This design was run with a modified .lib file in place of the original IHP SG13G2 PDK's. Gate delays, capacitances and power were changed (see the excerpt below), so these are not the results of the original IHP SG13G2. The PDK's .lef, .gds and wire RC files are unchanged.

File: src/rtl/arp_pkg.sv
// Shared types and constants for the ARP transmit scheduler.
package arp_pkg;

  typedef enum logic [2:0] {
    ST_IDLE,
    ST_LOAD_REQ,
    ST_FIRE_REQ,
    ST_LOAD_REPLY,
    ST_FRAME,
    ST_RESOLVE_WAIT
  } arp_state_t;

  typedef enum logic [1:0] {
    TRK_IDLE,
    TRK_WAIT_START,
    TRK_IN_FRAME,
    TRK_GAP
  } trk_state_t;

  localparam logic [15:0] ARP_OP_REQ   = 16'd1;
  localparam logic [15:0] ARP_OP_REPLY = 16'd2;

  localparam logic [31:0] ARP_IP_NONE  = 32'h0000_0000;

  // Down-counters expire on the cycle they read zero, so load N-1 for N cycles.
  function automatic logic [31:0] cyc_to_load(input logic [31:0] cyc);
    return (cyc == 32'd0) ? 32'd0 : cyc - 32'd1;
  endfunction

endpackage

File: src/rtl/arp_tx_ctrl_if.sv
// Upstream/framer-facing signal bundle of the ARP transmit scheduler.
interface arp_tx_ctrl_if;
  logic        i_reply_req;
  logic        i_resolve_req;
  logic [31:0] i_resolve_ip;
  logic        i_arp_reply_valid;
  logic [31:0] i_arp_reply_ip;
  logic        i_mac_valid;
  logic        o_trig_reply;
  logic        o_active_req;
  logic [31:0] o_dst_ip;
  logic        o_dst_ip_valid;
  logic        o_busy;
  logic        o_resolve_ok;
  logic        o_resolve_fail;

  modport slave (
    input  i_reply_req, i_resolve_req, i_resolve_ip,
    input  i_arp_reply_valid, i_arp_reply_ip, i_mac_valid,
    output o_trig_reply, o_active_req, o_dst_ip, o_dst_ip_valid,
    output o_busy, o_resolve_ok, o_resolve_fail
  );

  modport master (
    output i_reply_req, i_resolve_req, i_resolve_ip,
    output i_arp_reply_valid, i_arp_reply_ip, i_mac_valid,
    input  o_trig_reply, o_active_req, o_dst_ip, o_dst_ip_valid,
    input  o_busy, o_resolve_ok, o_resolve_fail
  );
endinterface

File: src/rtl/arp_frame_tracker.sv
// Follows one framer transmission: start window, valid-high body, inter-frame gap.
// state          | meaning
// TRK_IDLE       | no frame outstanding
// TRK_WAIT_START | trigger sent, waiting for framer valid (bounded)
// TRK_IN_FRAME   | framer valid high
// TRK_GAP        | enforced idle after the frame, then frame_done
module arp_frame_tracker
  import arp_pkg::*;
#(
  parameter logic [7:0] P_START_TO = 8'd8,
  parameter logic [7:0] P_IFG_CYC  = 8'd12
) (
  input  logic i_clk,
  input  logic i_rst,
  input  logic i_start,
  input  logic i_mac_valid,
  output logic o_frame_done
);

  localparam logic [7:0] LP_START_LD = (P_START_TO == 8'd0) ? 8'd0 : P_START_TO - 8'd1;
  localparam logic [7:0] LP_IFG_LD   = (P_IFG_CYC == 8'd0) ? 8'd0 : P_IFG_CYC - 8'd1;

  trk_state_t r_state;
  logic [7:0] r_cnt;
  logic       r_frame_done;

  always_ff @(posedge i_clk) begin
    if (i_rst) begin
      r_state      <= TRK_IDLE;
      r_cnt        <= 8'd0;
      r_frame_done <= 1'b0;
    end else begin
      r_frame_done <= 1'b0;
      case (r_state)
        TRK_IDLE: begin
          if (i_start) begin
            r_state <= TRK_WAIT_START;
            r_cnt   <= LP_START_LD;
          end
        end
        TRK_WAIT_START: begin
          if (i_mac_valid) begin
            r_state <= TRK_IN_FRAME;
          end else if (r_cnt == 8'd0) begin
            // framer never started; treat the frame as finished
            r_state <= TRK_GAP;
            r_cnt   <= LP_IFG_LD;
          end else begin
            r_cnt <= r_cnt - 8'd1;
          end
        end
        TRK_IN_FRAME: begin
          if (!i_mac_valid) begin
            r_state <= TRK_GAP;
            r_cnt   <= LP_IFG_LD;
          end
        end
        TRK_GAP: begin
          if (r_cnt == 8'd0) begin
            r_state      <= TRK_IDLE;
            r_frame_done <= 1'b1;
          end else begin
            r_cnt <= r_cnt - 8'd1;
          end
        end
        default: r_state <= TRK_IDLE;
      endcase
    end
  end

  assign o_frame_done = r_frame_done;

endmodule

File: src/rtl/arp_tx_ctrl.sv
// ARP transmit scheduler: arbitrates replies and resolve requests, one frame at a time.
// state           | meaning
// ST_IDLE         | nothing in flight; pick reply first, then request
// ST_LOAD_REQ     | destination IP strobed to framer
// ST_FIRE_REQ     | request trigger pulse
// ST_LOAD_REPLY   | reply trigger pulse
// ST_FRAME        | frame tracker running (start window, body, gap)
// ST_RESOLVE_WAIT | awaiting matching ARP reply, response timer running
module arp_tx_ctrl
  import arp_pkg::*;
#(
  parameter logic [31:0] P_TIMEOUT_CYC = 32'd125_000_000,
  parameter logic [3:0]  P_MAX_RETRY   = 4'd3,
  parameter logic [7:0]  P_IFG_CYC     = 8'd12,
  parameter logic [7:0]  P_START_TO    = 8'd8
) (
  input  logic          i_clk,
  input  logic          i_rst,
  arp_tx_ctrl_if.slave  if_arp
);

  localparam logic [31:0] LP_TMR_LD = cyc_to_load(P_TIMEOUT_CYC);

  arp_state_t  r_state;
  logic        r_reply_pend;
  logic        r_req_pend;
  logic        r_resolve_act;
  logic [31:0] r_tgt_ip;
  logic [3:0]  r_retry;
  logic [31:0] r_resp_tmr;
  logic [15:0] r_cur_op;
  logic        r_trig_reply;
  logic        r_active_req;
  logic [31:0] r_dst_ip;
  logic        r_dst_ip_valid;
  logic        r_resolve_ok;
  logic        r_resolve_fail;

  logic        w_match;
  logic        w_req_busy;
  logic        w_frame_done;

  assign w_match = r_resolve_act && if_arp.i_arp_reply_valid &&
                   (if_arp.i_arp_reply_ip == r_tgt_ip);

  // The response timer is held while our own request is being sent.
  assign w_req_busy = (r_cur_op == ARP_OP_REQ) &&
                      (r_state inside {ST_LOAD_REQ, ST_FIRE_REQ, ST_FRAME});

  arp_frame_tracker #(
    .P_START_TO (P_START_TO),
    .P_IFG_CYC  (P_IFG_CYC)
  ) u_tracker (
    .i_clk        (i_clk),
    .i_rst        (i_rst),
    .i_start      (r_trig_reply | r_active_req),
    .i_mac_valid  (if_arp.i_mac_valid),
    .o_frame_done (w_frame_done)
  );

  always_ff @(posedge i_clk) begin
    if (i_rst) begin
      r_state        <= ST_IDLE;
      r_reply_pend   <= 1'b0;
      r_req_pend     <= 1'b0;
      r_resolve_act  <= 1'b0;
      r_tgt_ip       <= ARP_IP_NONE;
      r_retry        <= 4'd0;
      r_resp_tmr     <= LP_TMR_LD;
      r_cur_op       <= ARP_OP_REPLY;
      r_trig_reply   <= 1'b0;
      r_active_req   <= 1'b0;
      r_dst_ip       <= ARP_IP_NONE;
      r_dst_ip_valid <= 1'b0;
      r_resolve_ok   <= 1'b0;
      r_resolve_fail <= 1'b0;
    end else begin
      r_trig_reply   <= 1'b0;
      r_active_req   <= 1'b0;
      r_dst_ip_valid <= 1'b0;
      r_resolve_ok   <= 1'b0;
      r_resolve_fail <= 1'b0;

      if (if_arp.i_resolve_req && !r_resolve_act) begin
        r_tgt_ip      <= if_arp.i_resolve_ip;
        r_req_pend    <= 1'b1;
        r_resolve_act <= 1'b1;
        r_retry       <= 4'd0;
      end

      if (!r_resolve_act || w_req_busy) begin
        r_resp_tmr <= LP_TMR_LD;
      end else if (r_resp_tmr != 32'd0) begin
        r_resp_tmr <= r_resp_tmr - 32'd1;
      end

      if (w_match) begin
        r_resolve_ok  <= 1'b1;
        r_resolve_act <= 1'b0;
        r_req_pend    <= 1'b0;
      end

      case (r_state)
        ST_IDLE: begin
          if (r_reply_pend) begin
            r_state      <= ST_LOAD_REPLY;
            r_trig_reply <= 1'b1;
            r_reply_pend <= 1'b0;
            r_cur_op     <= ARP_OP_REPLY;
          end else if (r_req_pend) begin
            r_state        <= ST_LOAD_REQ;
            r_dst_ip       <= r_tgt_ip;
            r_dst_ip_valid <= 1'b1;
            r_req_pend     <= 1'b0;
            r_cur_op       <= ARP_OP_REQ;
          end
        end
        ST_LOAD_REQ: begin
          r_state      <= ST_FIRE_REQ;
          r_active_req <= 1'b1;
        end
        ST_FIRE_REQ:   r_state <= ST_FRAME;
        ST_LOAD_REPLY: r_state <= ST_FRAME;
        ST_FRAME: begin
          // a resolve whose first request is still queued goes back through IDLE
          if (w_frame_done) begin
            r_state <= (r_resolve_act && !r_req_pend && !w_match) ? ST_RESOLVE_WAIT : ST_IDLE;
          end
        end
        ST_RESOLVE_WAIT: begin
          if (w_match) begin
            r_state <= ST_IDLE;
          end else if (r_resp_tmr == 32'd0) begin
            if (r_retry < P_MAX_RETRY) begin
              r_retry        <= r_retry + 4'd1;
              r_state        <= ST_LOAD_REQ;
              r_dst_ip       <= r_tgt_ip;
              r_dst_ip_valid <= 1'b1;
              r_cur_op       <= ARP_OP_REQ;
            end else begin
              r_resolve_fail <= 1'b1;
              r_resolve_act  <= 1'b0;
              r_state        <= ST_IDLE;
            end
          end else if (r_reply_pend) begin
            r_state      <= ST_LOAD_REPLY;
            r_trig_reply <= 1'b1;
            r_reply_pend <= 1'b0;
            r_cur_op     <= ARP_OP_REPLY;
          end
        end
        default: r_state <= ST_IDLE;
      endcase

      // a reply request arriving as the previous one fires stays pending
      if (if_arp.i_reply_req) begin
        r_reply_pend <= 1'b1;
      end
    end
  end

  assign if_arp.o_trig_reply   = r_trig_reply;
  assign if_arp.o_active_req   = r_active_req;
  assign if_arp.o_dst_ip       = r_dst_ip;
  assign if_arp.o_dst_ip_valid = r_dst_ip_valid;
  assign if_arp.o_busy         = r_resolve_act;
  assign if_arp.o_resolve_ok   = r_resolve_ok;
  assign if_arp.o_resolve_fail = r_resolve_fail;

endmodule

File: src/flat_wrapper.sv
// flat-port wrapper written by rule: the top's interface ports become plain ports
module arp_tx_ctrl_flat import arp_pkg::*;
#(
  parameter logic [31:0] P_TIMEOUT_CYC = 32'd125_000_000,
  parameter logic [3:0]  P_MAX_RETRY   = 4'd3,
  parameter logic [7:0]  P_IFG_CYC     = 8'd12,
  parameter logic [7:0]  P_START_TO    = 8'd8
)
  (i_clk, i_rst, if_arp_i_reply_req, if_arp_i_resolve_req, if_arp_i_resolve_ip, if_arp_i_arp_reply_valid, if_arp_i_arp_reply_ip, if_arp_i_mac_valid, if_arp_o_trig_reply, if_arp_o_active_req, if_arp_o_dst_ip, if_arp_o_dst_ip_valid, if_arp_o_busy, if_arp_o_resolve_ok, if_arp_o_resolve_fail);
  arp_tx_ctrl_if if_arp_i ();
  input  logic i_clk;
  input  logic i_rst;
  input wire logic [$bits(if_arp_i.i_reply_req)-1:0] if_arp_i_reply_req;
  input wire logic [$bits(if_arp_i.i_resolve_req)-1:0] if_arp_i_resolve_req;
  input wire logic [$bits(if_arp_i.i_resolve_ip)-1:0] if_arp_i_resolve_ip;
  input wire logic [$bits(if_arp_i.i_arp_reply_valid)-1:0] if_arp_i_arp_reply_valid;
  input wire logic [$bits(if_arp_i.i_arp_reply_ip)-1:0] if_arp_i_arp_reply_ip;
  input wire logic [$bits(if_arp_i.i_mac_valid)-1:0] if_arp_i_mac_valid;
  output wire logic [$bits(if_arp_i.o_trig_reply)-1:0] if_arp_o_trig_reply;
  output wire logic [$bits(if_arp_i.o_active_req)-1:0] if_arp_o_active_req;
  output wire logic [$bits(if_arp_i.o_dst_ip)-1:0] if_arp_o_dst_ip;
  output wire logic [$bits(if_arp_i.o_dst_ip_valid)-1:0] if_arp_o_dst_ip_valid;
  output wire logic [$bits(if_arp_i.o_busy)-1:0] if_arp_o_busy;
  output wire logic [$bits(if_arp_i.o_resolve_ok)-1:0] if_arp_o_resolve_ok;
  output wire logic [$bits(if_arp_i.o_resolve_fail)-1:0] if_arp_o_resolve_fail;
  assign if_arp_i.i_reply_req = if_arp_i_reply_req;
  assign if_arp_i.i_resolve_req = if_arp_i_resolve_req;
  assign if_arp_i.i_resolve_ip = if_arp_i_resolve_ip;
  assign if_arp_i.i_arp_reply_valid = if_arp_i_arp_reply_valid;
  assign if_arp_i.i_arp_reply_ip = if_arp_i_arp_reply_ip;
  assign if_arp_i.i_mac_valid = if_arp_i_mac_valid;
  assign if_arp_o_trig_reply = if_arp_i.o_trig_reply;
  assign if_arp_o_active_req = if_arp_i.o_active_req;
  assign if_arp_o_dst_ip = if_arp_i.o_dst_ip;
  assign if_arp_o_dst_ip_valid = if_arp_i.o_dst_ip_valid;
  assign if_arp_o_busy = if_arp_i.o_busy;
  assign if_arp_o_resolve_ok = if_arp_i.o_resolve_ok;
  assign if_arp_o_resolve_fail = if_arp_i.o_resolve_fail;
  arp_tx_ctrl #(.P_TIMEOUT_CYC(P_TIMEOUT_CYC), .P_MAX_RETRY(P_MAX_RETRY), .P_IFG_CYC(P_IFG_CYC), .P_START_TO(P_START_TO)) u_core (.i_clk(i_clk), .i_rst(i_rst), .if_arp(if_arp_i));
endmodule
File: config.mk
export PLATFORM = ihp-sg13g2
export DESIGN_NAME = arp_tx_ctrl_flat
export DESIGN_NICKNAME = d
export VERILOG_FILES = /design/src/rtl/arp_pkg.sv /design/src/rtl/arp_tx_ctrl_if.sv /design/src/rtl/arp_frame_tracker.sv /design/src/rtl/arp_tx_ctrl.sv /design/src/flat_wrapper.sv
export SDC_FILE = /design/constraint.sdc
export NUM_CORES = 1
export LEC_CHECK = 0
export BUFFER_PORTS_ARGS = -buffer_cell sg13g2_buf_1
export CAP_MARGIN = 20
export CORE_ASPECT_RATIO = 1.4
export CORE_MARGIN = 20
export CORE_UTILIZATION = 45
export DETAILED_ROUTE_END_ITERATION = 10
export LIB_FILES = /design/modified/sg13g2_stdcell_typ_1p20V_25C.lib
export PLACE_DENSITY = 0.64
export SYNTH_ARGS = -nofsm -noshare
export SYNTH_HDL_FRONTEND = slang
export SYNTH_SLANG_ARGS = --single-unit
File: constraint.sdc
create_clock -name i_clk -period 3.85 [get_ports i_clk]
set_input_delay 0.77 -clock i_clk [delete_from_list [all_inputs] [get_ports i_clk]]
set_output_delay 0.77 -clock i_clk [all_outputs]
set_load 0.02 [all_outputs]
File: ihp-sg13g2_excerpts/config.mk
# From ihp-sg13g2/config.mk (excerpt)
# A value set with ?= is a default, which the design's own settings replace.
export DONT_USE_CELLS += \
sg13g2_lgcp_1 \
sg13g2_sighold \
sg13g2_slgcp_1 \
sg13g2_dfrbp_2
export IO_PLACER_V ?= Metal2
export IO_PLACER_H ?= Metal3
export MIN_ROUTING_LAYER    ?= Metal2
export MAX_ROUTING_LAYER    ?= Metal5
File: ihp-sg13g2_excerpts/tech.lef
# From ihp-sg13g2/lef/sg13g2_tech.lef (excerpt)
LAYER Metal2
  TYPE ROUTING ;
  DIRECTION VERTICAL ;
  PITCH 0.48 ;
  WIDTH 0.20 ;
END Metal2
LAYER Metal3
  TYPE ROUTING ;
  DIRECTION HORIZONTAL ;
  PITCH 0.42 ;
  WIDTH 0.20 ;
END Metal3
LAYER Metal4
  TYPE ROUTING ;
  DIRECTION VERTICAL ;
  PITCH 0.48 ;
  WIDTH 0.20 ;
END Metal4
LAYER Metal5
  TYPE ROUTING ;
  DIRECTION HORIZONTAL ;
  PITCH 0.42 ;
  WIDTH 0.20 ;
END Metal5
# From ihp-sg13g2/lef/sg13g2_stdcell.lef (excerpt)
SITE CoreSite
  CLASS CORE ;
  SIZE 0.48 BY 3.78 ;
END CoreSite
File: ihp-sg13g2_excerpts/setRC.tcl
# From ihp-sg13g2/setRC.tcl (excerpt)
# kohm/um and pF/um, for estimates until the routed wires are extracted.
set_layer_rc -layer Metal2 -resistance 2.53519E-03 -capacitance 1.69121E-04
set_layer_rc -layer Metal3 -resistance 1.54329E-03 -capacitance 1.82832E-04
set_layer_rc -layer Metal4 -resistance 6.31424E-04 -capacitance 1.66454E-04
set_layer_rc -layer Metal5 -resistance 6.84051E-04 -capacitance 8.57431E-05
set_wire_rc -signal -resistance 2.07259E-03 -capacitance 1.73072E-04
set_wire_rc -clock -resistance 2.48603E-03 -capacitance 1.44812E-04
File: ihp-sg13g2_excerpts/modified/cells.lib
/* modified .lib: these are not the original PDK's values */
/* Excerpt of the modified library that the flow read. Cells: for some kinds of gate, the type with
   the most instances after synthesis of run 1. It also covers part of the worst setup path after
   synthesis of run 1. Delay tables are given for some arcs of that path, cut to the rows and
   columns near its slews and loads. Where several tables fit an arc's edges, the slowest sets its
   delay; tables that set no delay on this path are left out. Further tables are examples, with
   their first few index points only. Everything else is left out. */
/* /design/modified/sg13g2_stdcell_typ_1p20V_25C.lib (modified) */
library (sg13g2_stdcell_typ_1p20V_25C) {
  delay_model : table_lookup;
  capacitive_load_unit (1,pf);
  leakage_power_unit : "1pW";
  time_unit : "1ns";
  voltage_unit : "1V";
  nom_voltage : 1.2;
  power_lut_template (POWER_7x7ds1) {
    variable_1 : input_transition_time;
    variable_2 : total_output_net_capacitance;
  }
  lu_table_template (TIMING_DELAY_7x7ds1) {
    variable_1 : input_net_transition;
    variable_2 : total_output_net_capacitance;
  }
  power_lut_template (passive_POWER_7x1ds1) {
    variable_1 : input_transition_time;
  }
  cell (sg13g2_a21o_1) {
    area : 12.7008;
    pin (X) {
      direction : "output";
      function : "((A1*A2)+B1)";
      timing () {
        related_pin : "A1";
        timing_sense : positive_unate;
        timing_type : combinational;
        when : "!B1";
        cell_fall (TIMING_DELAY_7x7ds1) {
          index_1 ("0.0186, 0.0966");
          index_2 ("0.001, 0.0234");
          values ( \
            "0.0782266, 0.13232", \
            "0.103627, 0.158296" \
          );
        }
      }
    }
    pin (A1) {
      direction : "input";
      capacitance : 0.00304369;
    }
    pin (A2) {
      direction : "input";
      capacitance : 0.00314422;
    }
    pin (B1) {
      direction : "input";
      capacitance : 0.00294743;
    }
  }
  cell (sg13g2_a21oi_1) {
    area : 9.072;
    cell_leakage_power : 85.8578;
    pin (Y) {
      direction : "output";
      function : "!((A1*A2)+B1)";
      internal_power () {
        related_pin : "B1";
        rise_power (POWER_7x7ds1) {
          index_1 ("0.0186, 0.0966, 0.174");
          index_2 ("0.001, 0.0234");
          values ( \
            "0.00224888, 0.00269757", \
            "0.00218927, 0.00244801", \
            "0.00234369, 0.00237125" \
          );
        }
      }
    }
    pin (A1) {
      direction : "input";
      capacitance : 0.00337559;
    }
    pin (A2) {
      direction : "input";
      capacitance : 0.00341543;
    }
    pin (B1) {
      direction : "input";
      capacitance : 0.00322368;
    }
  }
  cell (sg13g2_and3_1) {
    area : 12.7008;
    cell_leakage_power : 189.194;
    pin (X) {
      direction : "output";
      function : "(A*B*C)";
      timing () {
        related_pin : "A";
        timing_sense : positive_unate;
        timing_type : combinational;
        cell_rise (TIMING_DELAY_7x7ds1) {
          index_1 ("0.0186, 0.0966, 0.174");
          index_2 ("0.001, 0.0234, 0.039");
          values ( \
            "0.0925974, 0.170473, 0.215755", \
            "0.125351, 0.203753, 0.249331", \
            "0.149194, 0.229177, 0.274778" \
          );
        }
      }
    }
    pin (A) {
      direction : "input";
      capacitance : 0.00266251;
    }
    pin (B) {
      direction : "input";
      capacitance : 0.00264013;
    }
    pin (C) {
      direction : "input";
      capacitance : 0.0026486;
    }
  }
  cell (sg13g2_buf_1) {
    area : 7.2576;
    cell_leakage_power : 81.6346;
    pin (X) {
      direction : "output";
      function : "A";
    }
    pin (A) {
      direction : "input";
      capacitance : 0.00305558;
    }
  }
  cell (sg13g2_buf_4) {
    area : 14.5152;
    pin (X) {
      direction : "output";
      function : "A";
      timing () {
        related_pin : "A";
        timing_sense : positive_unate;
        timing_type : combinational;
        cell_rise (TIMING_DELAY_7x7ds1) {
          index_1 ("0.0966, 0.174");
          index_2 ("0.001, 0.0936, 0.156");
          values ( \
            "0.144079, 0.242373, 0.298428", \
            "0.181848, 0.283308, 0.339146" \
          );
        }
      }
    }
    pin (A) {
      direction : "input";
      capacitance : 0.0049979;
    }
  }
  cell (sg13g2_dfrbpq_1) {
    area : 48.9888;
    cell_leakage_power : 372.677;
    pin (Q) {
      direction : "output";
      function : "IQ";
      timing () {
        related_pin : "CLK";
        timing_sense : non_unate;
        timing_type : rising_edge;
        cell_rise (TIMING_DELAY_7x7ds1) {
          index_1 ("0.0186, 0.0966");
          index_2 ("0.001, 0.0234, 0.039");
          values ( \
            "0.179759, 0.254789, 0.304603", \
            "0.222965, 0.298657, 0.348604" \
          );
        }
      }
    }
    pin (CLK) {
      direction : "input";
      capacitance : 0.00390525;
      internal_power () {
        rise_power (passive_POWER_7x1ds1) {
          index_1 ("0.0186, 0.0966, 0.174");
          values ( \
            "0.00916884, 0.00884821, 0.00887013" \
          );
        }
      }
    }
    pin (D) {
      direction : "input";
      capacitance : 0.00200166;
    }
    pin (RESET_B) {
      direction : "input";
      capacitance : 0.00717219;
    }
    ff (IQ,IQN) {
      clear : "RESET_B'";
      clocked_on : "CLK";
      next_state : "D";
    }
  }
  cell (sg13g2_inv_1) {
    area : 5.4432;
    cell_leakage_power : 51.0326;
    pin (Y) {
      direction : "output";
      function : "!(A)";
      timing () {
        related_pin : "A";
        timing_sense : negative_unate;
        timing_type : combinational;
        cell_rise (TIMING_DELAY_7x7ds1) {
          index_1 ("0.0186, 0.0966, 0.174");
          index_2 ("0.001, 0.0234");
          values ( \
            "0.0257059, 0.106121", \
            "0.0497917, 0.159224", \
            "0.0618241, 0.201288" \
          );
        }
      }
    }
    pin (A) {
      direction : "input";
      capacitance : 0.00392841;
    }
  }
  cell (sg13g2_nand2_1) {
    area : 7.2576;
    cell_leakage_power : 61.7467;
    pin (Y) {
      direction : "output";
      function : "!(A*B)";
      internal_power () {
        related_pin : "B";
        rise_power (POWER_7x7ds1) {
          index_1 ("0.0186, 0.0966");
          index_2 ("0.001, 0.0234");
          values ( \
            "0.00197569, 0.00212513", \
            "0.00182118, 0.00198725" \
          );
        }
      }
    }
    pin (A) {
      direction : "input";
      capacitance : 0.00294365;
    }
    pin (B) {
      direction : "input";
      capacitance : 0.00303768;
    }
  }
  cell (sg13g2_nand4_1) {
    area : 10.8864;
    pin (Y) {
      direction : "output";
      function : "!(A*B*C*D)";
      timing () {
        related_pin : "D";
        timing_sense : negative_unate;
        timing_type : combinational;
        cell_fall (TIMING_DELAY_7x7ds1) {
          index_1 ("0.0186, 0.0966, 0.174, 0.3294");
          index_2 ("0.001, 0.0234, 0.039");
          values ( \
            "0.116968, 0.367855, 0.540649", \
            "0.1534, 0.408879, 0.582182", \
            "0.178365, 0.441945, 0.616006", \
            "0.215011, 0.499161, 0.677599" \
          );
        }
      }
    }
    pin (A) {
      direction : "input";
      capacitance : 0.00292845;
    }
    pin (B) {
      direction : "input";
      capacitance : 0.00307055;
    }
    pin (C) {
      direction : "input";
      capacitance : 0.00308965;
    }
    pin (D) {
      direction : "input";
      capacitance : 0.00305933;
    }
  }
  cell (sg13g2_nor2_2) {
    area : 10.8864;
    pin (Y) {
      direction : "output";
      function : "!(A+B)";
      timing () {
        related_pin : "B";
        timing_sense : negative_unate;
        timing_type : combinational;
        cell_rise (TIMING_DELAY_7x7ds1) {
          index_1 ("0.0186, 0.0966");
          index_2 ("0.0234, 0.039, 0.0648");
          values ( \
            "0.10031, 0.146425, 0.221959", \
            "0.134574, 0.181724, 0.257787" \
          );
        }
      }
    }
    pin (A) {
      direction : "input";
      capacitance : 0.00557119;
    }
    pin (B) {
      direction : "input";
      capacitance : 0.00538015;
    }
  }
  cell (sg13g2_nor3_1) {
    area : 9.072;
    cell_leakage_power : 74.1656;
    pin (Y) {
      direction : "output";
      function : "!(A+B+C)";
    }
    pin (A) {
      direction : "input";
      capacitance : 0.00289054;
    }
    pin (B) {
      direction : "input";
      capacitance : 0.00290137;
    }
    pin (C) {
      direction : "input";
      capacitance : 0.00278281;
    }
  }
  cell (sg13g2_o21ai_1) {
    area : 9.072;
    cell_leakage_power : 103.845;
    pin (Y) {
      direction : "output";
      function : "!((A1+A2)*B1)";
      timing () {
        related_pin : "A1";
        timing_sense : negative_unate;
        timing_type : combinational;
        cell_rise (TIMING_DELAY_7x7ds1) {
          index_1 ("0.0186, 0.0966, 0.174");
          index_2 ("0.001, 0.0234");
          values ( \
            "0.0621626, 0.207973", \
            "0.0886739, 0.23811", \
            "0.105912, 0.263901" \
          );
        }
      }
    }
    pin (A1) {
      direction : "input";
      capacitance : 0.00357384;
    }
    pin (A2) {
      direction : "input";
      capacitance : 0.00354104;
    }
    pin (B1) {
      direction : "input";
      capacitance : 0.00340221;
    }
  }
  cell (sg13g2_or3_1) {
    area : 12.7008;
    cell_leakage_power : 154.842;
    pin (X) {
      direction : "output";
      function : "(A+B+C)";
      timing () {
        related_pin : "A";
        timing_sense : positive_unate;
        timing_type : combinational;
        cell_rise (TIMING_DELAY_7x7ds1) {
          index_1 ("0.0186, 0.0966");
          index_2 ("0.001, 0.0234, 0.039");
          values ( \
            "0.0761766, 0.155992, 0.20757", \
            "0.124422, 0.204703, 0.256233" \
          );
        }
      }
    }
    pin (A) {
      direction : "input";
      capacitance : 0.00246452;
    }
    pin (B) {
      direction : "input";
      capacitance : 0.00240125;
    }
    pin (C) {
      direction : "input";
      capacitance : 0.00228293;
    }
  }
  cell (sg13g2_tiehi) {
    area : 7.2576;
    cell_leakage_power : 56.9048;
    pin (L_HI) {
      direction : "output";
      function : "1";
    }
  }
  cell (sg13g2_xnor2_1) {
    area : 14.5152;
    cell_leakage_power : 146.075;
    pin (Y) {
      direction : "output";
      function : "!(A^B)";
      timing () {
        related_pin : "B";
        timing_sense : positive_unate;
        timing_type : combinational;
        when : "A";
        cell_rise (TIMING_DELAY_7x7ds1) {
          index_1 ("0.0186, 0.0966");
          index_2 ("0.001, 0.0234");
          values ( \
            "0.0918971, 0.18211", \
            "0.135447, 0.227694" \
          );
        }
      }
    }
    pin (A) {
      direction : "input";
      capacitance : 0.00539692;
    }
    pin (B) {
      direction : "input";
      capacitance : 0.00488478;
    }
  }
}
# results with the modified .lib
=== Cells and area after synthesis of run 1, for the excerpt's cell types ===
{| class="wikitable"
|+ Instances and area
! cell !! number !! area (sq um)
|-
| dfrbpq_1 || 124 || 6,074.6
|-
| nand2_1 || 96 || 696.7
|-
| a21oi_1 || 54 || 489.9
|-
| a21o_1 || 38 || 482.6
|-
| nor3_1 || 37 || 335.7
|-
| inv_1 || 28 || 152.4
|-
| buf_1 || 23 || 166.9
|-
| o21ai_1 || 21 || 190.5
|-
| xnor2_1 || 20 || 290.3
|-
| and3_1 || 17 || 215.9
|-
| nand4_1 || 10 || 108.9
|-
| or3_1 || 8 || 101.6
|-
| buf_4 || 2 || 29.0
|-
| nor2_2 || 2 || 21.8
|-
| tiehi || 1 || 7.3
|-
| other types (17) || 190 || 1,994.0
|-
| total || 671 || 11,358.1
|}

=== Cell delays on the worst setup path before layout of run 1 ===
No wires, ideal clock.

* Kind: input-to-reg
* Input arrival: 0.7700 ns

{| class="wikitable"
|+ Arc by arc
! cell !! timing arc !! edges !! slew at the input (ns) !! fanout !! load capacitance (pF) !! arc delay (ns)
|-
| xnor2_1 || B->Y || rise->rise || 0.0000 || 2 || 0.0062 || 0.1022
|-
| nand4_1 || D->Y || rise->fall || 0.1135 || 1 || 0.0029 || 0.1807
|-
| nor4_1 || A->Y || fall->rise || 0.1183 || 1 || 0.0032 || 0.1740
|-
| nand4_1 || C->Y || rise->fall || 0.1243 || 1 || 0.0035 || 0.1858
|-
| buf_2 || A->X || fall->fall || 0.1419 || 8 || 0.0276 || 0.1899
|-
| a21o_1 || A1->X || fall->fall || 0.0733 || 2 || 0.0166 || 0.1340
|-
| nor2_2 || B->Y || fall->rise || 0.0570 || 7 || 0.0244 || 0.1201
|-
| buf_4 || A->X || rise->rise || 0.1215 || 10 || 0.0319 || 0.1894
|-
| a21o_1 || A2->X || rise->rise || 0.0667 || 1 || 0.0020 || 0.0921
|}

* Data arrival time: 2.1381 ns
* Required time: 3.7160 ns
* Setup slack: 1.5779 ns

# results with the modified .lib
==> results of run 1 <==
[power by group through the flow]
stage | Clock (W) | Sequential [W] | Combinational (W)
floorplan | 0 | 0.00159 | 0.000361
global placement | 0 | 0.00160 | 0.000456
detailed placement | 0 | 0.00160 | 0.000466
CTS | 0.00183 | 0.00159 | 0.000469
global route | 0.00190 | 0.00160 | 0.000535
finish | 0.00182 | 0.00159 | 0.000474
[metrics by stage]
stage               area, sq um  cells  hold WS (ps)  util (%)  worst slack [ps]
global placement          13000    907           299      52.3               848
detailed placement        13000    907           309      52.3               735
floorplan                 12300    794           287         -              1580
CTS                       14500    960           321      58.5              1280
finish                    14500    960           318      58.5              1260
global route              14500    960           328      58.5              1080
[cells in the final DEF, fill, tap and decap left out]
| cell | instances |
|---|---|
| a21oi_2 | 1 |
| nand3_1 | 20 |
| and3_1 | 17 |
| xor2_1 | 15 |
| nand2_2 | 2 |
| or2_1 | 8 |
| buf_16 | 16 |
| a21o_1 | 38 |
| inv_1 | 32 |
| nand4_1 | 10 |
| nor3_1 | 37 |
| nor2_2 | 2 |
| nor2b_1 | 27 |
| and2_1 | 10 |
| dfrbpq_1 | 124 |
| nand3b_1 | 13 |
| a221oi_1 | 4 |
| or3_1 | 8 |
| nor4_2 | 4 |
| and4_1 | 4 |
| nand2b_1 | 14 |
| buf_8 | 33 |
| tiehi | 124 |
| nor4_1 | 22 |
| buf_1 | 146 |
| nor2_1 | 37 |
| xnor2_1 | 20 |
| a21oi_1 | 54 |
| nor3_2 | 1 |
| o21ai_1 | 21 |
| nand2_1 | 96 |
[logic make-up (layout without fill, tap and decap cells)]
family,Yosys count,after routing
simple gates,332,332
flops,124,124
buf+inv,61,227
xor+xnor,35,35
compound gates,118,118
other cells,1,124
[layout make-up]
cell class              instances  share of cell area (%)
flip-flops and latches        124                    41.9
clock inverters                 4                   0.150
tie cells                     124                    6.20
repair buffers                146                    7.30
multi-input cells             485                    33.1
inverters                      28                    1.05
clock buffers                  49                    10.4
[worst paths after layout]
check	to	slack (ps)	start
min reg2reg	u_core.r_retry[2]$_SDFF_PP0_	320	u_core.r_retry[2]$_SDFF_PP0_
max reg2reg	u_core.if_arp.o_dst_ip[8]$_SDFFE_PP0P_	1270	u_core.r_tgt_ip[15]$_SDFFE_PP0P_
max	u_core.if_arp.o_dst_ip[8]$_SDFFE_PP0P_	1260	if_arp_i_arp_reply_ip[15]
min	u_core.r_retry[2]$_SDFF_PP0_	320	u_core.r_retry[2]$_SDFF_PP0_
[cells in the mapped netlist, types with 8 or more instances]
library cell,instances,area [sq um]
a21o_1,38,483
a21oi_1,54,490
and2_1,10,90.7
and3_1,17,216
buf_1,23,167
dfrbpq_1,124,6070
inv_1,28,152
nand2_1,96,697
nand2b_1,14,127
nand3_1,20,181
nand3b_1,13,165
nand4_1,10,109
nor2_1,37,269
nor2b_1,27,245
nor3_1,37,336
nor4_1,22,240
o21ai_1,21,191
or2_1,8,72.6
or3_1,8,102
xnor2_1,20,290
xor2_1,15,218
[sequential cells by signal, indices dropped and copies added (netlist names), 2 cells and up]
name                      flops
u_core.if_arp.o_dst_ip       32
u_core.r_resp_tmr            32
u_core.r_tgt_ip              32
u_core.u_tracker.r_cnt        8
u_core.r_cur_op               2
u_core.u_tracker.r_state      2
u_core.r_state                3
u_core.r_retry                4
[worst max-delay path, stage by stage]
cell and delay [ps]:
buf_1 70, xnor2_1 180, nand4_1 220, nor4_1 240
nand4_1 670, a21o_1 270, nor2_2 190, buf_1 260
a21o_1 140
[routing by layer]
layer | up-vias | share of wire, % | GRT usage [%] | wire (um)
Metal4 | 0 | 1.8 | 0 | 425
Metal2 | 2478 | 55 | 22.3 | 13400
Metal1 | 2860 | - | - | -
Metal3 | 97 | 43 | 12.9 | 10500
Metal5 | - | 0 | 0 | 0
==> impl_metrics.ini, run 1 <==
[detailed_routing]
drt_first_pass_iters = 4
wl_per_cell_um = 25.3
vias = 5435
drc = 0
wirelength_um = 24300
first_iter_violations = 257
ant_nets = 0
vias_per_cell = 5.66

[die]
die_area_sq_um = 39700
top_level_ports = 108
nWellTaps = 0
core_area_sq_um = 24800
rows = 49
die_w_um = 174
fp.dieH_um = 228
start_util_pct = 45.8

[cts]
cts_setup_buffers = 0
cts_hold_buf = 0
root_buffer = buf_8
insertion_delay_ps = 560
cts_buffer_depth = 3
cts_sinks = 124
htreeDepth = 5
cts.clk_slew.worst_paths_ps = 30
cts_resized = 0
numCtsBuffers = 49
cts_tree = done

[timing]
clock_skew_ps = 11.0
drv_fanout = 1
fin_crit_ps = 2590
tightest_slew_ps = 686
fmax_ghz = 0.387
grt_setup_unrepaired = no
hold_violations = 0
relSlewSlack_pct = 72.6
fin_crit_sh_pct = 67.2
finalSetupViolCount = 0
fin_setup_tns_ps = 0
drv_slew = 0

[worst_hold_path]
whs_path_depth = 1
hp-class = reg -> reg

[power_and_ir_drop]
p_comb_share_pct = 12.2
p_leak_nw = 662
p_sw_share_pct = 25.1
power.total_w = 0.00388
power.share.sequential_pct = 41.0
vdd_drop_max_mv = 2.73
power_switching_w = 0.000974
p_per_area_nw_per_um2 = 267
p_int_w = 0.00290
p_clk_share_pct = 46.8

[worst_setup_path]
cp.arrival_ps = 3010
worstPathRequired_ps = 4270
ff2ff_path_depth = 8
endpoint_kind = flip-flop
cp-start-kind = input port
crit_type = in -> reg
crit_path_max_fanout = 8

[run_status]
failed_checks = max-fanout violations
outcome = complete, but fails checks

[yosys]
syn-instance-count = 671
synthMuxAreaShare_pct = 0
ys.flop_type = dfrbpq_1
ys_warn_count = 1
synth.distinct_cells = 32
synth_comb_area_leader = simple AND/OR/NAND/NOR gates
synth_compound_area_share_pct = 10.9
syn_avg_cell_area_sq_um = 16.9
ys_seq_area_share_pct = 53.5
yosys_register_bits = 124
synth-simple-area-share_pct = 26.9
syn_area_sq_um = 11400
synth_xor_area_share_pct = 4.47

[cells_and_area]
syn2layout_area_growth_pct = 27.7
antenna_cells = 0
n_fill_cell = 1360
seq_area_sq_um = 6070
fin_nets = 1028
multi_input_area_sq_um = 4800
layout-drive-gt1-share_pct = 6.15

[placed_design]
gp_routability_congestion = 0.534
hpwlAfterDp_um = 19200
portBuffers = 107

[grt]
antenna_found_initial = 0
grt_max_degree = 17
grt-ovfl-total = 0
grt_pass1_vias = 5666
grt_pass1_wl_um = 38400
track_usage_pct = 8.51

[flow_run]
max-cap-violations = 0
Power figures use the tool's default switching activity.
==> inputs of run 2 (changes only) <==
--- a/config.mk
+++ b/config.mk
@@ -12,7 +12,7 @@
 export CORE_UTILIZATION = 45
 export DETAILED_ROUTE_END_ITERATION = 10
 export LIB_FILES = /design/modified/sg13g2_stdcell_typ_1p20V_25C.lib
-export PLACE_DENSITY = 0.64
+export PLACE_DENSITY = 0.67
 export SYNTH_ARGS = -nofsm -noshare
 export SYNTH_HDL_FRONTEND = slang
 export SYNTH_SLANG_ARGS = --single-unit
==> constraint.sdc (replaced) <==
create_clock -name i_clk -period 2.3 [get_ports i_clk]
set_input_delay 0.46 -clock i_clk [delete_from_list [all_inputs] [get_ports i_clk]]
set_output_delay 0.46 -clock i_clk [all_outputs]
set_load 0.02 [all_outputs]
# results with the modified .lib
==> impl_metrics.ini, run 2 (synthesis results as in run 1) <==
[detailed_routing]
drc = 0
wirelength_um = 23100
drt_first_pass_iters = 5
route.metal4.wl_um = 739
ant_nets = 0
wl_metal2_um = 12900
wl_metal3_um = 9440
vias = 5294
first_iter_violations = 199
wl_per_cell_um = 23.8
vias_per_cell = 5.46

[worst_setup_path]
rrSetupSlack_ps = 260
crit_buf_inv = 1
path_delay_family = simple AND/OR/NAND/NOR gates
endpoint_kind = flip-flop
worstReg2RegStart = u_core.r_resp_tmr[25]$_SDFFE_PP1P_
cp_slowest_stage_delay_ps = 280
crit_type = reg -> reg
ff2ff_path_depth = 8
cp.arrival_ps = 2470
crit_path_max_fanout = 7
cp-start-kind = flip-flop
worstPathRequired_ps = 2730
critPathSlowestCell = or3_1
r2r_end = u_core.if_arp.o_dst_ip[4]$_SDFFE_PP0P_
crit_chain = nor4_2, nand4_1, or3_1, nor4_2, a21o_1, buf_2, and3_1, a21o_1

[grt]
use_metal3_pct = 11.7
grt_pass1_vias = 5361
grtUsagemetal4_pct = 0.138
track_usage_pct = 8.09
metal2_usage_pct = 21.8
busiest_layer = Metal2
grt_pass1_wl_um = 36000
antenna_found_initial = 0
grt-ovfl-total = 0
grt_max_degree = 17

[die]
start_util_pct = 45.8
rows = 49
core_area_sq_um = 24800
die_w_um = 174
nWellTaps = 0
die_area_sq_um = 39700
top_level_ports = 108
fp.dieH_um = 228

[power_and_ir_drop]
p_leak_nw = 657
power.total_w = 0.00650
vdd_drop_max_mv = 11.2
p_per_area_nw_per_um2 = 443

[cts]
cts_buffer_depth = 3
cts_tree = done
insertion_delay_ps = 560
cts_sinks = 124
root_buffer = buf_8
numCtsBuffers = 49
htreeDepth = 5
cts.clk_slew.worst_paths_ps = 30

[timing]
fmax_ghz = 0.490
fin_crit_ps = 2040
tightest_slew_ps = 670
drv_fanout = 1
drv_slew = 0
clock_skew_ps = 9.52
relSlewSlack_pct = 73.3
grt_setup_unrepaired = no
hold_violations = 0
finalSetupViolCount = 0
fin_crit_sh_pct = 88.7

[run_status]
failed_checks = max-fanout violations
outcome = complete, but fails checks

[placed_design]
gp_routability_congestion = 0.525
portBuffers = 107
hpwlAfterDp_um = 18200

[worst_hold_path]
worstHoldStart = if_arp_i_resolve_ip[10]
hold_end = u_core.r_tgt_ip[10]$_SDFFE_PP0P_
whs_path_depth = 3
hp-class = in -> reg

[cells_and_area]
final_core_util_pct = 59.1
layout-drive-gt1-share_pct = 7.53
antenna_cells = 0
fin_nets = 1037
final_cell_mix = buf_1, dfrbpq_1, tiehi
syn2layout_area_growth_pct = 29.1
layout_commonest_cell = buf_1

[flow_run]
max-cap-violations = 0
-- run 2: cell types whose count changed in the layout (fill, tap and decap cells not counted) --
cell    delta
buf_8      +2
nor4_1     -1
buf_2      +7
nor4_2     +1
buf_4      +4
buf_1      -4
-- run 2: repair_timing --
item / in CTS / in global routing
setup endpoints to repair: 0 / 35
gates resized for setup: 0 / 1
setup buffers: 0 / 3
hold buffers: 0 / 0
-- run 2: stage by stage --
step / setup WS (ps) / TNS (ps) / hold slack, ps / std cells / instance area (sq um)
2_1_floorplan: 338 / 0 / 287 / 794 / 12300
3_3_place_gp: -124 / -3000 / 297 / 913 / 13100
3_5_place_dp: -155 / -4040 / 299 / 913 / 13100
4_1_cts: 70.2 / 0 / 70.4 / 966 / 14600
5_1_grt: 77.0 / 0 / 67.8 / 969 / 14700
6_report: 259 / 0 / 96.7 / 969 / 14700
-- run 2: metal layers --
| metal | share of wire (%) | vias to the layer above |
|---|---|---|
| Metal4 | 3.2 | 2 |
| Metal5 | 0.043 | - |
| Metal2 | 56 | 2329 |
| Metal3 | 41 | 84 |
| Metal1 | - | 2879 |
-- run 2: how the worst max path moves through the flow --
stage | start | endpoint | slack, ps | depth (start not counted)
finish | u_core.r_resp_tmr[25]$_SDFFE_PP1P_ | u_core.if_arp.o_dst_ip[4]$_SDFFE_PP0P_ | 260 | 8
global route | u_core.r_resp_tmr[25]$_SDFFE_PP1P_ | u_core.if_arp.o_dst_ip[4]$_SDFFE_PP0P_ | 80 | 8
CTS | u_core.r_resp_tmr[19]$_SDFFE_PP0P_ | u_core.if_arp.o_dst_ip[6]$_SDFFE_PP0P_ | 70 | 8
detailed placement | if_arp_i_arp_reply_ip[4] | u_core.if_arp.o_dst_ip[25]$_SDFFE_PP0P_ | -160 | 9
global placement | if_arp_i_arp_reply_ip[4] | u_core.if_arp.o_dst_ip[24]$_SDFFE_PP0P_ | -120 | 9
floorplan | if_arp_i_arp_reply_ip[15] | u_core.if_arp.o_dst_ip[11]$_SDFFE_PP0P_ | 340 | 9
-- run 2: final cells by class --
type	count	area, sq um
tie	124	900
inverter	28	152
timing repair buffer	155	1200
multi-input combinational	485	4810
clock buffer	49	1500
clock inverter	4	21.8
sequential	124	6070
fill	1344	10100
-- run 2: worst register-to-register path: stages, from the launching register on --
cell and delay [ps]:
dfrbpq_1 240, nor4_2 230, nand4_1 270, or3_1 280, nor4_2 250, a21o_1 230
buf_2 190, and3_1 150, a21o_1 70
-- run 2: report_power, final --
group | internal (W) | switching [W]
Clock | 0.00201 | 0.00103
Sequential | 0.00256 | 0.000101
Combinational | 0.000318 | 0.000484
==> inputs of run 3 (changes only) <==
--- a/config.mk
+++ b/config.mk
@@ -9,10 +9,11 @@
 export CAP_MARGIN = 20
 export CORE_ASPECT_RATIO = 1.4
 export CORE_MARGIN = 20
-export CORE_UTILIZATION = 45
+export CORE_UTILIZATION = 40
 export DETAILED_ROUTE_END_ITERATION = 10
 export LIB_FILES = /design/modified/sg13g2_stdcell_typ_1p20V_25C.lib
-export PLACE_DENSITY = 0.67
+export PLACE_DENSITY = 0.6
+export SETUP_SLACK_MARGIN = 0.1
 export SYNTH_ARGS = -nofsm -noshare
 export SYNTH_HDL_FRONTEND = slang
 export SYNTH_SLANG_ARGS = --single-unit
# results with the modified .lib
==> impl_metrics.ini, run 3 (synthesis results as in run 1) <==
[timing]
worst_slack_ps = 271
fmax_ghz = 0.493
drv_slew = 0
tightest_slew_ps = 567
finalSetupViolCount = 0
grt_setup_unrepaired = no
drv_fanout = 1
hold_violations = 0
clock_skew_ps = 19.5
fin_crit_sh_pct = 88.2
fin_crit_ps = 2030
relSlewSlack_pct = 77.4
holdWs_ps = 102

[placed_design]
portBuffers = 107
post-place-ws_ps = -55.8
place_area_sq_um = 13100
gp_routability_congestion = 0.525
hpwlAfterDp_um = 19000

[power_and_ir_drop]
p_comb_share_pct = 12.6
p_per_area_nw_per_um2 = 446
p_int_w = 0.00488
power.share.sequential_pct = 40.6
p_clk_share_pct = 46.8
power_switching_w = 0.00165
p_sw_share_pct = 25.3
p_leak_nw = 840
vdd_drop_max_mv = 11.3

[cells_and_area]
antenna_cells = 0
stdcell_area_sq_um = 14700
final_core_util_pct = 52.5
layout_commonest_cell = buf_1
syn2layout_area_growth_pct = 29.1
fin_nets = 1041
final_cell_mix = buf_1, dfrbpq_1, tiehi
layout-drive-gt1-share_pct = 7.30

[detailed_routing]
ant_nets = 0
drc = 0
wl_per_cell_um = 24.9
wirelength_um = 24200
vias = 5311
drt_first_pass_iters = 4
vias_per_cell = 5.46
first_iter_violations = 282

[cts]
cts_buffer_depth = 3
cts.clk_slew.worst_paths_ps = 40
cts_tree = done
htreeDepth = 5
cts_sinks = 124
numCtsBuffers = 49
insertion_delay_ps = 570
root_buffer = buf_8

[worst_setup_path]
cp.arrival_ps = 2440
cp-start-kind = flip-flop
crit_chain = xnor2_1, nand4_1, nor4_2, nand4_1, buf_4, buf_1, nand4_1, nand3_1, nand2_1
r2r_end = u_core.r_cur_op[1]$_SDFFE_PP1P_
rrSetupSlack_ps = 270
cp_slowest_stage_delay_ps = 270
worstReg2RegStart = u_core.r_tgt_ip[4]$_SDFFE_PP0P_
ff2ff_path_depth = 9
path_delay_family = simple AND/OR/NAND/NOR gates
crit_buf_inv = 2
crit_type = reg -> reg
worstPathRequired_ps = 2720
path_common_cell = nand4_1
critPathSlowestCell = nand4_1
crit_path_max_fanout = 4
endpoint_kind = flip-flop

[die]
die_w_um = 182
nWellTaps = 0
core_area_sq_um = 27900
rows = 52
top_level_ports = 108
start_util_pct = 40.7
fp.dieH_um = 239
die_area_sq_um = 43700

[flow_run]
max-cap-violations = 0

[grt]
grt_pass1_vias = 5358
track_usage_pct = 7.49
grt-ovfl-total = 0
grt_max_degree = 17
grt_pass1_wl_um = 36700
antenna_found_initial = 0

[worst_hold_path]
hold_end = u_core.r_tgt_ip[30]$_SDFFE_PP0P_
hp-class = in -> reg
worstHoldStart = if_arp_i_resolve_ip[30]
whs_path_depth = 3

[run_status]
outcome = complete, but fails checks
failed_checks = max-fanout violations
-- run 3: layout make-up --
type / count / area [sq um]
Fill cell: 1630 / 13300
Multi-Input combinational cell: 485 / 4820
Tie cell: 124 / 900
Sequential cell: 124 / 6070
Timing Repair Buffer: 159 / 1190
Clock buffer: 49 / 1500
Inverter: 28 / 152
Clock inverter: 4 / 21.8
-- run 3: power groups by stage --
stage | logic [W] | clock network [W] | registers [W]
2_1_floorplan | 0.000604 | 0 | 0.00267
3_3_place_gp | 0.000811 | 0 | 0.00268
3_5_place_dp | 0.000809 | 0 | 0.00268
4_1_cts | 0.000813 | 0.00310 | 0.00265
5_1_grt | 0.000919 | 0.00322 | 0.00267
6_report | 0.000822 | 0.00306 | 0.00265
-- run 3: how the worst max path moves through the flow --
stage	slack (ps)	from	to	depth (start not counted)
2_1_floorplan	340	if_arp_i_arp_reply_ip[15]	u_core.if_arp.o_dst_ip[11]$_SDFFE_PP0P_	9
3_3_place_gp	-10	if_arp_i_arp_reply_ip[4]	u_core.if_arp.o_dst_ip[30]$_SDFFE_PP0P_	9
3_5_place_dp	-60	if_arp_i_arp_reply_ip[4]	u_core.if_arp.o_dst_ip[23]$_SDFFE_PP0P_	10
4_1_cts	110	u_core.r_resp_tmr[19]$_SDFFE_PP0P_	u_core.if_arp.o_dst_ip[8]$_SDFFE_PP0P_	8
5_1_grt	120	u_core.r_resp_tmr[1]$_SDFFE_PP1P_	u_core.r_resp_tmr[18]$_SDFFE_PP0P_	8
6_report	270	u_core.r_tgt_ip[4]$_SDFFE_PP0P_	u_core.r_cur_op[1]$_SDFFE_PP1P_	9
-- run 3: worst reg2reg max path: cells and delay by family (launching register included) --
family        cells  stage delay, ps
simple gates      6            1080
xor+xnor          1             220
flops             1             230
buf+inv           2             360
-- run 3: routing by layer --
metal	wire (um)	up-vias	global-route usage [%]
Metal1	-	2877	-
Metal2	13600	2370	19.5
Metal3	10200	64	11.3
Metal4	440	0	0
Metal5	0	-	0
-- run 3: stage by stage --
stage / std cells / power [W] / setup TNS, ps
floorplan: 794 / 0.00327 / 0
global placement: 915 / 0.00349 / -91.0
detailed placement: 915 / 0.00349 / -981
CTS: 969 / 0.00656 / 0
global route: 973 / 0.00680 / 0
finish: 973 / 0.00653 / 0
-- run 3: repair_timing --
item                                    4_1_cts  5_1_grt
gates resized for setup                       0        6
pin swaps                                     1        7
endpoints found under the setup margin        8       33
setup buffers                                 1        4
hold buffers                                  0        0
